--- config.mk ---
export PLATFORM = asap7
export DESIGN_NAME = prim_reqack_initiator
export DESIGN_NICKNAME = d
export VERILOG_FILES = /design/src/rtl/prim_reqack_pkg.sv /design/src/rtl/fifo_v3.sv /design/src/rtl/prim_reqack_initiator.sv
export SDC_FILE = /design/constraint.sdc
export NUM_CORES = 1
export LEC_CHECK = 0
export BUFFER_PORTS_ARGS = -buffer_cell BUFx2_ASAP7_75t_R
export CORE_UTILIZATION = 45
export CORNER = BC
export CTS_BUF_LIST = BUFx2_ASAP7_75t_R
export CTS_CLUSTER_SIZE = 12
export DETAILED_ROUTE_END_ITERATION = 7
export GPL_TIMING_DRIVEN = 0
export MAX_ROUTING_LAYER = M5
export PLACE_DENSITY = 0.8
export SLEW_MARGIN = 20
export SYNTH_ARGS = -nofsm -noshare
export SYNTH_HDL_FRONTEND = slang
export SYNTH_HIERARCHICAL = 1
export SYNTH_MINIMUM_KEEP_SIZE = 0
export SYNTH_SLANG_ARGS = --single-unit
--- constraint.sdc ---
# times in ps, capacitances in fF
create_clock -name clk_i -period 210 [get_ports clk_i]
set_input_delay 21 -clock clk_i [delete_from_list [all_inputs] [get_ports clk_i]]
set_output_delay 21 -clock clk_i [all_outputs]
set_load 5 [all_outputs]
--- src/rtl/prim_reqack_pkg.sv ---
// Shared types and sizing helpers for the req/ack initiator and its request buffer.
package prim_reqack_pkg;

   typedef enum logic {
      IDLE = 1'b0,
      REQ  = 1'b1
   } state_e;

   // Bits needed to hold 0..max_val, never less than one.
   function automatic int unsigned cnt_width(input int unsigned max_val);
      return (max_val > 0) ? $clog2(max_val + 1) : 1;
   endfunction

endpackage

--- src/rtl/fifo_v3.sv ---
// Small synchronous FIFO used as the initiator's request buffer.
// Storage is reset to zero so the head output is defined after reset.
module fifo_v3
   import prim_reqack_pkg::*;
#(
   parameter bit          FALL_THROUGH = 1'b0,
   parameter int unsigned DATA_WIDTH   = 32,
   parameter int unsigned DEPTH        = 2,
   localparam int unsigned AddrW       = (DEPTH > 1) ? $clog2(DEPTH) : 1,
   localparam int unsigned CntW        = cnt_width(DEPTH)
) (
   input  logic                  clk_i,
   input  logic                  rst_ni,
   output logic                  full_o,
   output logic                  empty_o,
   output logic [CntW-1:0]       usage_o,
   input  logic [DATA_WIDTH-1:0] data_i,
   input  logic                  push_i,
   output logic [DATA_WIDTH-1:0] data_o,
   input  logic                  pop_i
);

   localparam logic [AddrW-1:0] LastAddr = AddrW'(DEPTH - 1);
   localparam logic [CntW-1:0]  FullCnt  = CntW'(DEPTH);

   logic [AddrW-1:0]      rd_ptr_q, rd_ptr_d;
   logic [AddrW-1:0]      wr_ptr_q, wr_ptr_d;
   logic [CntW-1:0]       usage_q, usage_d;
   logic [DATA_WIDTH-1:0] mem_q [DEPTH];
   logic                  mem_we;

   assign full_o  = (usage_q == FullCnt);
   assign empty_o = (usage_q == '0);
   assign usage_o = usage_q;

   always_comb begin
      rd_ptr_d = rd_ptr_q;
      wr_ptr_d = wr_ptr_q;
      usage_d  = usage_q;
      mem_we   = 1'b0;
      data_o   = mem_q[rd_ptr_q];

      if (push_i && !full_o) begin
         mem_we   = 1'b1;
         wr_ptr_d = (wr_ptr_q == LastAddr) ? '0 : wr_ptr_q + AddrW'(1);
         usage_d  = usage_d + CntW'(1);
      end
      if (pop_i && !empty_o) begin
         rd_ptr_d = (rd_ptr_q == LastAddr) ? '0 : rd_ptr_q + AddrW'(1);
         usage_d  = usage_d - CntW'(1);
      end

      // Bypass an empty buffer; a same-cycle pop consumes the word without storing it.
      if (FALL_THROUGH && empty_o && push_i) begin
         data_o = data_i;
         if (pop_i) begin
            mem_we   = 1'b0;
            wr_ptr_d = wr_ptr_q;
            usage_d  = usage_q;
         end
      end
   end

   always_ff @(posedge clk_i or negedge rst_ni) begin
      if (!rst_ni) begin
         rd_ptr_q <= '0;
         wr_ptr_q <= '0;
         usage_q  <= '0;
         for (int i = 0; i < int'(DEPTH); i++) begin
            mem_q[i] <= '0;
         end
      end else begin
         rd_ptr_q <= rd_ptr_d;
         wr_ptr_q <= wr_ptr_d;
         usage_q  <= usage_d;
         if (mem_we) begin
            mem_q[wr_ptr_q] <= data_i;
         end
      end
   end

endmodule

--- src/rtl/prim_reqack_initiator.sv ---
// Buffers upstream transactions and presents them one at a time on a req/ack
// handshake toward a synchronizer, with an optional sticky no-ack timeout flag.
module prim_reqack_initiator
   import prim_reqack_pkg::*;
#(
   parameter int unsigned Width         = 32,
   parameter int unsigned Depth         = 2,
   parameter int unsigned TimeoutCycles = 0
) (
   input  logic             clk_i,
   input  logic             rst_ni,
   input  logic             in_valid_i,
   output logic             in_ready_o,
   input  logic [Width-1:0] in_data_i,
   output logic             req_o,
   input  logic             ack_i,
   output logic [Width-1:0] data_o,
   output logic             done_o,
   output logic             busy_o,
   output logic             timeout_o,
   input  logic             clr_timeout_i
);

   localparam int unsigned CntW = cnt_width(Depth);

   state_e            state_q, state_d;
   logic [CntW-1:0]   count;
   logic              fifo_full, fifo_empty;
   logic              push, pop;

   assign in_ready_o = ~fifo_full;
   assign push       = in_valid_i & in_ready_o;
   assign pop        = (state_q == REQ) & ack_i;

   fifo_v3 #(
      .FALL_THROUGH (1'b0),
      .DATA_WIDTH   (Width),
      .DEPTH        (Depth)
   ) u_req_buf (
      .clk_i   (clk_i),
      .rst_ni  (rst_ni),
      .full_o  (fifo_full),
      .empty_o (fifo_empty),
      .usage_o (count),
      .data_i  (in_data_i),
      .push_i  (push),
      .data_o  (data_o),
      .pop_i   (pop)
   );

   always_comb begin
      state_d = state_q;
      case (state_q)
         IDLE: if (!fifo_empty || push) state_d = REQ;
         // Keep REQ up across the ack whenever another word is (or is becoming) available.
         REQ:  if (ack_i) state_d = ((count > CntW'(1)) || push) ? REQ : IDLE;
         default: state_d = IDLE;
      endcase
   end

   always_ff @(posedge clk_i or negedge rst_ni) begin
      if (!rst_ni) begin
         state_q <= IDLE;
      end else begin
         state_q <= state_d;
      end
   end

   assign req_o  = (state_q == REQ);
   assign done_o = pop;
   assign busy_o = ~fifo_empty | req_o;

   if (TimeoutCycles > 0) begin : g_timer
      localparam int unsigned      TmrW   = cnt_width(TimeoutCycles);
      localparam logic [TmrW-1:0] TMax   = TmrW'(TimeoutCycles);
      localparam logic [TmrW-1:0] TMaxM1 = TmrW'(TimeoutCycles - 1);

      logic [TmrW-1:0] tmr_q, tmr_d;
      logic            reach_q, reach_d;
      logic            timeout_q, timeout_d;

      // reach marks the single edge at which the counter saturates, so a cleared
      // flag is not re-armed while the same request keeps waiting.
      always_comb begin
         tmr_d   = tmr_q;
         reach_d = 1'b0;
         if (state_q == IDLE && state_d == REQ) begin
            tmr_d = '0;
         end else if (state_q == REQ) begin
            if (ack_i) begin
               tmr_d = '0;
            end else if (tmr_q != TMax) begin
               tmr_d   = tmr_q + TmrW'(1);
               reach_d = (tmr_q == TMaxM1);
            end
         end
         timeout_d = reach_q ? 1'b1 : (clr_timeout_i ? 1'b0 : timeout_q);
      end

      always_ff @(posedge clk_i or negedge rst_ni) begin
         if (!rst_ni) begin
            tmr_q     <= '0;
            reach_q   <= 1'b0;
            timeout_q <= 1'b0;
         end else begin
            tmr_q     <= tmr_d;
            reach_q   <= reach_d;
            timeout_q <= timeout_d;
         end
      end

      assign timeout_o = timeout_q;
   end else begin : g_no_timer
      logic unused_clr_timeout;
      assign unused_clr_timeout = clr_timeout_i;
      assign timeout_o          = 1'b0;
   end

   data_stable_a: assert property (@(posedge clk_i) disable iff (!rst_ni)
      (req_o && !ack_i) |=> $stable(data_o));

   in_data_stable_a: assert property (@(posedge clk_i) disable iff (!rst_ni)
      (in_valid_i && !in_ready_o) |=> $stable(in_data_i));

endmodule

==> run metrics, run 1 <==
grt M2 use 18.8%; final net count 612; cell accounting for the most synthesized area DFFASRHQNx1; WL/cell 1.57 um; crit path from u_req_buf/usage_o[1]; Final Max Tran Viols 0; sequential power share 32.1%; Clock Sinks 69; Tot GR Track Use 10.7%; Design Area, Final 69.3 um^2; antenna cell count 0; IO buf count 71; Syn Area/Cell 0.148 um^2; gr ovfl total 0; vias per cell 5.76; Die Wd 12.7 um; I/O pins 74; switching pwr 1.34 mW; Slew HR 29.2%; clock network power share 7.2%; row count 39; CTS buffer count 9; Initial DRC Count 36; Max Cap Violations 0; CTS H-tree depth 3; CP Capture Type flip-flop; Vias 3,779; share of cells above drive strength 1 50.7%; number of synthesized register bits 69; Crit Path Max Fanout 10; height of the die 12.7 um; M4 wire len 86 um; final worst path period share 98.4%; Synth-to-Final Area Change 34.5%; synthesized cell area 51.6 um^2; Post-DP Area 62.4 um^2; Initial Utilization 46.0%; pre-CTS setup slack -7.14 ps; status complete, no violations; Hold Crit Start ack_i; Setup TNS 0 ps; GPL Wtd Cong 0.563; first-pass GRT wire length 1720 um; clk buf depth 2; setup ws final 3.34 ps; Synth area leaders DFFASRHQNx1, OA21x2, NAND2x1, AO21x2, NOR2x1; cell internal pwr 1.93 mW; top cell type's share of synthesized area 50.7%; clock slew at reported path FFs 24 ps; most used routing layer M2; most frequent cells in the layout BUFx2, DFFASRHQNx1, TIEHIx1; routed wire length 1030 um; unrepaired setup endpoints after global routing yes; hold slack final 9.99 ps; Post-DP HPWL 676 um; Root Buffer BUFx2; worst slew pin tran 226 ps; fin crit period 207 ps; drt pass-1 iters 2; Fin. Hold Viols 0; CP Data Required Time 242 ps; Synth Instances 349; vias in the first global route 3,730; DRC viols 0; FMAX 4840 MHz; largest net degree at the start of global routing 70; Util after Layout 61.9%; Logic pwr share 60.7%; M3 routed WL 496 um; register area share after synthesis 50.7%; M4 GRT Util 2.12%; Leak 35.4 nW; Hold Crit Class in2reg; Die Footprint 161 um^2; Antenna Nets Post-Route 0; Crit Path Class reg2reg; worst-skew pair later-pin latency 45 ps; most common cell after layout, fill and taps aside BUFx2; fillcell total 577; final setup violation count 0; YS warnings 33; Worst R2R Start u_req_buf/usage_o[1]; CTS tree done; PwrDens 47,200 nW/um^2; Setup crit start kind flip-flop; clk_skew 3.66 ps; routed length on M2 404 um; worst vdd ir 15,900 uV; post-synthesis cell type count 27; core area 112 um^2; M3 Use GR 16.0%; Worst Path Arrival 239 ps; Sw Ratio 41.0%
## stage by stage
stage	instances	power (mW)
6_report	656	3.28
5_1_grt	656	3.39
4_1_cts	645	3.25
3_5_place_dp	565	2.97
3_3_place_gp	565	2.96
2_1_floorplan	416	2.61
## final cells by class
class	count	area, um^2	share of cell area, %
flip-flops and latches	69	26.2	37.7
multi-input cells	214	20.6	29.7
repair buffers	148	10.9	15.7
plain buffers	22	3.40	4.90
tie cells	70	3.06	4.42
well taps	78	2.27	3.28
inverters	41	1.95	2.82
clock buffers	10	0.729	1.05
clock inverters	4	0.233	0.336
## cells in the mapped netlist
cell type    instances
DFFASRHQNx1         69
OA211x2              2
TIEHIx1              2
BUFx6f               4
OAI21x1              1
XOR2x2               2
AND3x1               1
AO21x1               9
INVx2                1
INVx5                1
NOR2x1              32
INVx1               38
TIELOx1              1
NAND2x1             64
AO21x2              28
INVx4                1
BUFx3                4
BUFx2                8
BUFx12f              4
OR3x1                2
BUFx4f               2
OR2x2                2
AO211x2              1
AND2x2               4
NAND2x2              1
AND2x4               1
OA21x2              64
## layer usage
layer / up-vias / share of wire, %
M2: 2050 / 39
M4: 49 / 8.3
M6: 0 / 0
M5: 0 / 4.5
M3: 205 / 48
M7: - / 0
M1: 1475 / -
## kinds of logic after synthesis
| kind of cell | count (synthesis) | share of synthesized area [%] |
|---|---|---|
| AO/OA/AOI/OAI | 105 | 20.9 |
| XOR/XNOR | 2 | 0.622 |
| buffers and inverters | 63 | 9.13 |
| flip-flops | 69 | 50.7 |
| other | 3 | 0.255 |
| AND/OR/NAND/NOR | 107 | 18.4 |
## power groups by stage
stage / sequential, mW / clock [mW] / combinational (mW)
floorplan: 1.06 / 0 / 1.55
global placement: 1.07 / 0 / 1.88
detailed placement: 1.08 / 0 / 1.90
CTS: 1.05 / 0.236 / 1.96
global route: 1.07 / 0.250 / 2.07
finish: 1.05 / 0.234 / 1.99
## critical path, cell delays in order, from the launching register on
cell and delay (ps):
DFFASRHQNx1 50, INVx2 12, AND2x4 17, INVx4 5
AND2x4 17, OA211x2 30, BUFx12f 17, BUFx12f 17
NAND2x2 7, OA21x2 16
## registers in the layout, indices dropped and copies added (netlist names)
signal and cells:
u_req_buf/mem_q 64, u_req_buf/usage_o 2, req_o 1, u_req_buf/rd_ptr_q 1
u_req_buf/wr_ptr_q 1
## worst paths after layout
path	endpoint	slack (ps)	cells after the start
min	req_o	10	4
max in group asynchronous	u_req_buf/mem_q[51]	146	1
max	u_req_buf/mem_q[52]	3	9
min reg2reg	u_req_buf/mem_q[20]	48	2
min in group asynchronous	u_req_buf/wr_ptr_q	20	1
max reg2reg	u_req_buf/mem_q[52]	3	9
## timing repair
item / CTS / global route
hold buffers: 64 / 6
cloned: 0 / 0
endpoints found under the hold margin: 63 / 6
setup buffers: 2 / 5
resized for setup: 6 / 6
endpoints found under the setup margin: 90 / 89
No activity file was read; power rests on OpenSTA's default activity.
==> run 2: changes to the inputs <==
==> constraint.sdc (replaced) <==
# times in ps, capacitances in fF
create_clock -name clk_i -period 210 [get_ports clk_i]
set_input_delay 21 -clock clk_i [delete_from_list [all_inputs] [get_ports clk_i]]
set_output_delay 21 -clock clk_i [all_outputs]
set_load 10 [all_outputs]
==> run 2 against run 1 <==
Compared with the run above:
- count of clock-buffer cells in the layout is the same
- non-clock buffer count grew 1
- worst hold slack lost 6.5 ps
- wire length grew 1.3%
- sequential cell count is the same
- global-route usage shrank 0.32 points
- sequential share of layout area shrank 0.99 points
- first-iteration DRC count grew 86%
- setup slack gained 0.36 ps
- register-to-register slack is essentially flat
- critical path type unchanged
- largest cell class unchanged
- largest power group unchanged
==> run metrics, run 2 (same netlist as run 1, synthesis figures left out) <==
status complete, no violations; CTS buffer count 9; vias per cell 5.79; Slew HR 29.2%; Tot GR Track Use 10.3%; cell breakdown of the critical path INVx2 > AND2x4 > INVx6 > AND2x4 > OA211x2 > BUFx12f > BUFx12f > NAND2x2 > OA21x2; Synth-to-Final Area Change 38.1%; Die Wd 12.7 um; DRC viols 0; final net count 613; hold slack final 3.49 ps; PwrDens 54,300 nW/um^2; clock slew at reported path FFs 25 ps; Root Buffer BUFx2; Crit Path Max Fanout 10; CP Capture Type flip-flop; worst-skew pair later-pin latency 45 ps; Vias 3,815; fin crit period 206 ps; clk_skew 3.17 ps; fillcell total 589; Fin. Hold Viols 0; Worst Path Arrival 239 ps; first-pass GRT wire length 1680 um; Antenna Nets Post-Route 0; most common cell after layout, fill and taps aside BUFx2; Post-DP HPWL 669 um; Max Cap Violations 0; Critical-path top delay cell DFFASRHQNx1; row count 39; WL/cell 1.59 um; worst vdd ir 24,700 uV; Die Footprint 161 um^2; Crit Path Class reg2reg; routed wire length 1050 um; Initial DRC Count 67; vias in the first global route 3,713; height of the die 12.7 um; clk buf depth 2; most frequent cells in the layout BUFx2, DFFASRHQNx1, TIEHIx1; largest net degree at the start of global routing 70; GPL Wtd Cong 0.561; Hold Crit Class in2reg; I/O pins 74; final setup violation count 0; largest stage delay on the critical path 51 ps; Initial Utilization 46.0%; Setup TNS 0 ps; worst slew pin tran 227 ps; antenna cell count 0; Clock Sinks 69; final worst path period share 98.2%; share of cells above drive strength 1 50.9%; CTS tree done; FMAX 4850 MHz; CP Data Required Time 243 ps; Leak 37.8 nW; Largest Register u_req_buf/mem_q; gr ovfl total 0; core area 112 um^2; CTS H-tree depth 3; Final Max Tran Viols 0; drt pass-1 iters 3; unrepaired setup endpoints after global routing yes; Setup crit start kind flip-flop; max reg flops 64; IO buf count 71
-- run 2: cell count changes in the layout (fill, tap and decap cells not counted), sizes merged --
cell  change
INV       +2
BUF       +1
-- run 2: path summary, 6_finish.rpt --
check	startpoint	endpoint	slack, ps	cells after the start
hold reg to reg	u_req_buf/mem_q[24]	u_req_buf/mem_q[24]	48	2
setup / recovery	u_req_buf/usage_o[1]	u_req_buf/mem_q[52]	4	9
hold / removal	in_valid_i	req_o	3	3
setup reg to reg	u_req_buf/usage_o[1]	u_req_buf/mem_q[52]	4	9
max in group asynchronous	rst_ni	u_req_buf/mem_q[37]	147	1
min in group asynchronous	rst_ni	u_req_buf/mem_q[28]	15	1
-- run 2: power by group --
part	switching, mW	total [mW]	internal (mW)
Combinational	1.37	2.57	1.20
Clock	0.176	0.250	0.0746
Sequential	0.195	1.05	0.859
Total	1.74	3.87	2.13
-- run 2: final cells by class --
cell class,instances,area [um^2],share of cell area [%]
buffer,22,3.43,4.81
clock buffer,10,0.729,1.02
clock inverter,6,0.394,0.553
inverter,41,1.98,2.79
multi-input combinational,214,20.6,29.0
sequential,69,26.2,36.7
tap,78,2.27,3.19
tie,70,3.06,4.30
timing repair buffer,149,12.6,17.6
-- run 2: metrics by stage --
| step | instance area, um^2 | power (mW) | instances | utilization, % | worst slack, ps |
|---|---|---|---|---|---|
| 2_1_floorplan | 55.0 | 2.96 | 416 | - | -3.37 |
| 3_3_place_gp | 62.4 | 3.30 | 565 | 55.7 | -6.71 |
| 3_5_place_dp | 62.4 | 3.32 | 565 | 55.7 | -7.78 |
| 4_1_cts | 68.9 | 3.67 | 647 | 61.5 | 0.0783 |
| 5_1_grt | 71.2 | 3.99 | 659 | 63.6 | -3.83 |
| 6_report | 71.2 | 3.87 | 659 | 63.6 | 3.70 |
-- run 2: timing repair --
| action | CTS | global route |
|---|---|---|
| gates resized for setup | 29 | 53 |
| pin swaps | 0 | 1 |
| setup buffers | 3 | 8 |
| hold buffers | 63 | 3 |
| cloned | 0 | 1 |
| endpoints found under the hold margin | 63 | 3 |
| setup endpoints to repair | 90 | 90 |
-- run 2: critical path, delay by kind of cell, from the launching register on --
kind / cells / cell delay [ps]
compound gates: 2 / 46
buf+inv: 4 / 51
flops: 1 / 51
simple gates: 3 / 41
-- run 2: layer usage --
metal,wire [um],track usage (%)
M5,36,2.87
M7,0,-
M2,387,17.2
M4,80,2.29
M3,541,16.4
M6,0,-
==> run 3: changes to the inputs <==
--- a/config.mk
+++ b/config.mk
@@ -6,6 +6,7 @@
 export NUM_CORES = 1
 export LEC_CHECK = 0
 export BUFFER_PORTS_ARGS = -buffer_cell BUFx2_ASAP7_75t_R
+export CORE_ASPECT_RATIO = 1.75
 export CORE_UTILIZATION = 45
 export CORNER = BC
 export CTS_BUF_LIST = BUFx2_ASAP7_75t_R
==> run 3 against run 2 <==
Compared with the run above:
- sequential cell count unchanged
- sequential power about the same
- final area up 0.33%
- critical path type unchanged
- power down 1.4%
- critical path depth unchanged
- combinational power down 2%
- clock power about the same
==> run metrics, run 3 (same netlist as run 1, synthesis figures left out) <==
Hold Crit Class in2reg; Sw Ratio 45.4%; Die Footprint 163 um^2; Root Buffer BUFx2; most common cell after layout, fill and taps aside BUFx2; worst vdd ir 10,400 uV; Initial DRC Count 22; WL/cell 1.56 um; Largest Register u_req_buf/mem_q; Util after Layout 63.2%; largest delay contributor family on the critical path flip-flops; clk_skew 3.81 ps; share of cells above drive strength 1 50.7%; vias in the first global route 3,816; Vias 3,828; DRC viols 0; pre-CTS setup slack -8.79 ps; gr ovfl total 0; Worst Path Arrival 236 ps; Logic pwr share 65.8%; Leak 37.2 nW; I/O pins 74; worst slew pin tran 238 ps; final net count 610; Design Area, Final 71.4 um^2; Synth-to-Final Area Change 38.5%; Setup TNS 0 ps; Setup crit start kind flip-flop; final worst path period share 96.8%; unrepaired setup endpoints after global routing yes; drt pass-1 iters 2; CTS H-tree depth 3; Clock Sinks 69; CP bufs+invs 4; row count 52; switching pwr 1.73 mW; worst-skew pair later-pin latency 46 ps; Final Max Tran Viols 0; hold slack final 10.2 ps; clock network power share 6.5%; Critical-path top delay cell DFFASRHQNx1; sequential power share 27.7%; PwrDens 53,400 nW/um^2; CTS tree done; clk buf depth 2; cell breakdown of the critical path INVx2 > AND2x4 > INVx6 > AND2x4 > OA211x2 > BUFx12f > BUFx12f > NAND2x2 > OA21x2; routed wire length 1070 um; antenna cell count 0; Die Wd 10.1 um; most frequent cells in the layout BUFx2, DFFASRHQNx1, TIEHIx1; clock slew at reported path FFs 26 ps; status complete, no violations; CTS buffer count 9; largest net degree at the start of global routing 70; core area 113 um^2; CP Data Required Time 243 ps; Max Cap Violations 0; GPL Wtd Cong 0.581; final setup violation count 0; max reg flops 64; Post-DP Area 63.2 um^2; first-pass GRT wire length 1720 um; vias per cell 5.61; fin crit period 203 ps; Post-DP HPWL 720 um; Fin. Hold Viols 0; largest stage delay on the critical path 50 ps; FMAX 4920 MHz; height of the die 16.2 um; Tot GR Track Use 10.8%; setup ws final 6.68 ps; Slew HR 25.6%; IO buf count 71; Antenna Nets Post-Route 0; Crit Path Max Fanout 10; Crit Path Class reg2reg; CP Capture Type flip-flop; Initial Utilization 45.6%; cell internal pwr 2.08 mW
run 3: cell count changes in the layout (fill, tap and decap cells not counted):
cell / previous run / this run
BUFx2: 116 / 119
BUFx4f: 2 / 9
BUFx3: 34 / 28
INVx3: 1 / 2
INVx4: 2 / 1
BUFx6f: 22 / 15
run 3: final timing paths:
kind | startpoint | to | slack [ps] | depth (start not counted)
worst max-delay path | u_req_buf/usage_o[1] | u_req_buf/mem_q[52] | 7 | 9
worst min-delay path | in_data_i[4] | u_req_buf/mem_q[4] | 10 | 4
worst max register to register | u_req_buf/usage_o[1] | u_req_buf/mem_q[52] | 7 | 9
worst min register to register | u_req_buf/mem_q[8] | u_req_buf/mem_q[8] | 49 | 2
max in group asynchronous | rst_ni | u_req_buf/usage_o[0] | 143 | 1
min in group asynchronous | rst_ni | u_req_buf/mem_q[19] | 11 | 1
run 3: per-stage QoR:
| stage | instances | total power [mW] |
|---|---|---|
| after global routing | 682 | 3.93 |
| after global placement | 591 | 3.30 |
| after detailed placement | 591 | 3.32 |
| after floorplan | 416 | 2.96 |
| final | 682 | 3.81 |
| after CTS | 675 | 3.66 |
run 3: final cells by class:
cell class	instances	area, um^2
Clock buffer	10	0.729
Tap cell	104	3.03
Buffer	22	3.43
Fill cell	574	41.5
Inverter	41	1.98
Sequential cell	69	26.2
Multi-Input combinational cell	214	20.6
Clock inverter	6	0.379
Timing Repair Buffer	146	12.0
Tie cell	70	3.06
run 3: worst reg2reg max path, stage by stage (launching register included):
cell and delay, ps:
DFFASRHQNx1 50, INVx2 11, AND2x4 18, INVx6 5, AND2x4 16, OA211x2 31, BUFx12f 17, BUFx12f 18
NAND2x2 10, OA21x2 16
run 3: what timing repair did:
| item | 4_1_cts | 5_1_grt |
|---|---|---|
| setup buffers | 4 | 4 |
| hold endpoints to repair | 63 | 3 |
| hold buffers | 64 | 3 |
| gates resized for setup | 19 | 51 |
| setup endpoints to repair | 90 | 35 |
| pin swaps | 0 | 1 |
run 3: routing by layer:
layer / vias to the layer above / wire (um) / track usage [%]
M1: 1473 / - / -
M2: 2101 / 358 / 16.0
M3: 197 / 586 / 18.1
M4: 57 / 71 / 2.13
M5: 0 / 48 / 3.82
M6: 0 / 0 / -
M7: - / 0 / -
run 3: power groups by stage:
stage / Sequential [mW] / Clock [mW] / Combinational, mW
2_1_floorplan: 1.06 / 0 / 1.90
3_3_place_gp: 1.07 / 0 / 2.23
3_5_place_dp: 1.08 / 0 / 2.24
4_1_cts: 1.05 / 0.253 / 2.35
5_1_grt: 1.07 / 0.268 / 2.59
6_report: 1.05 / 0.250 / 2.51
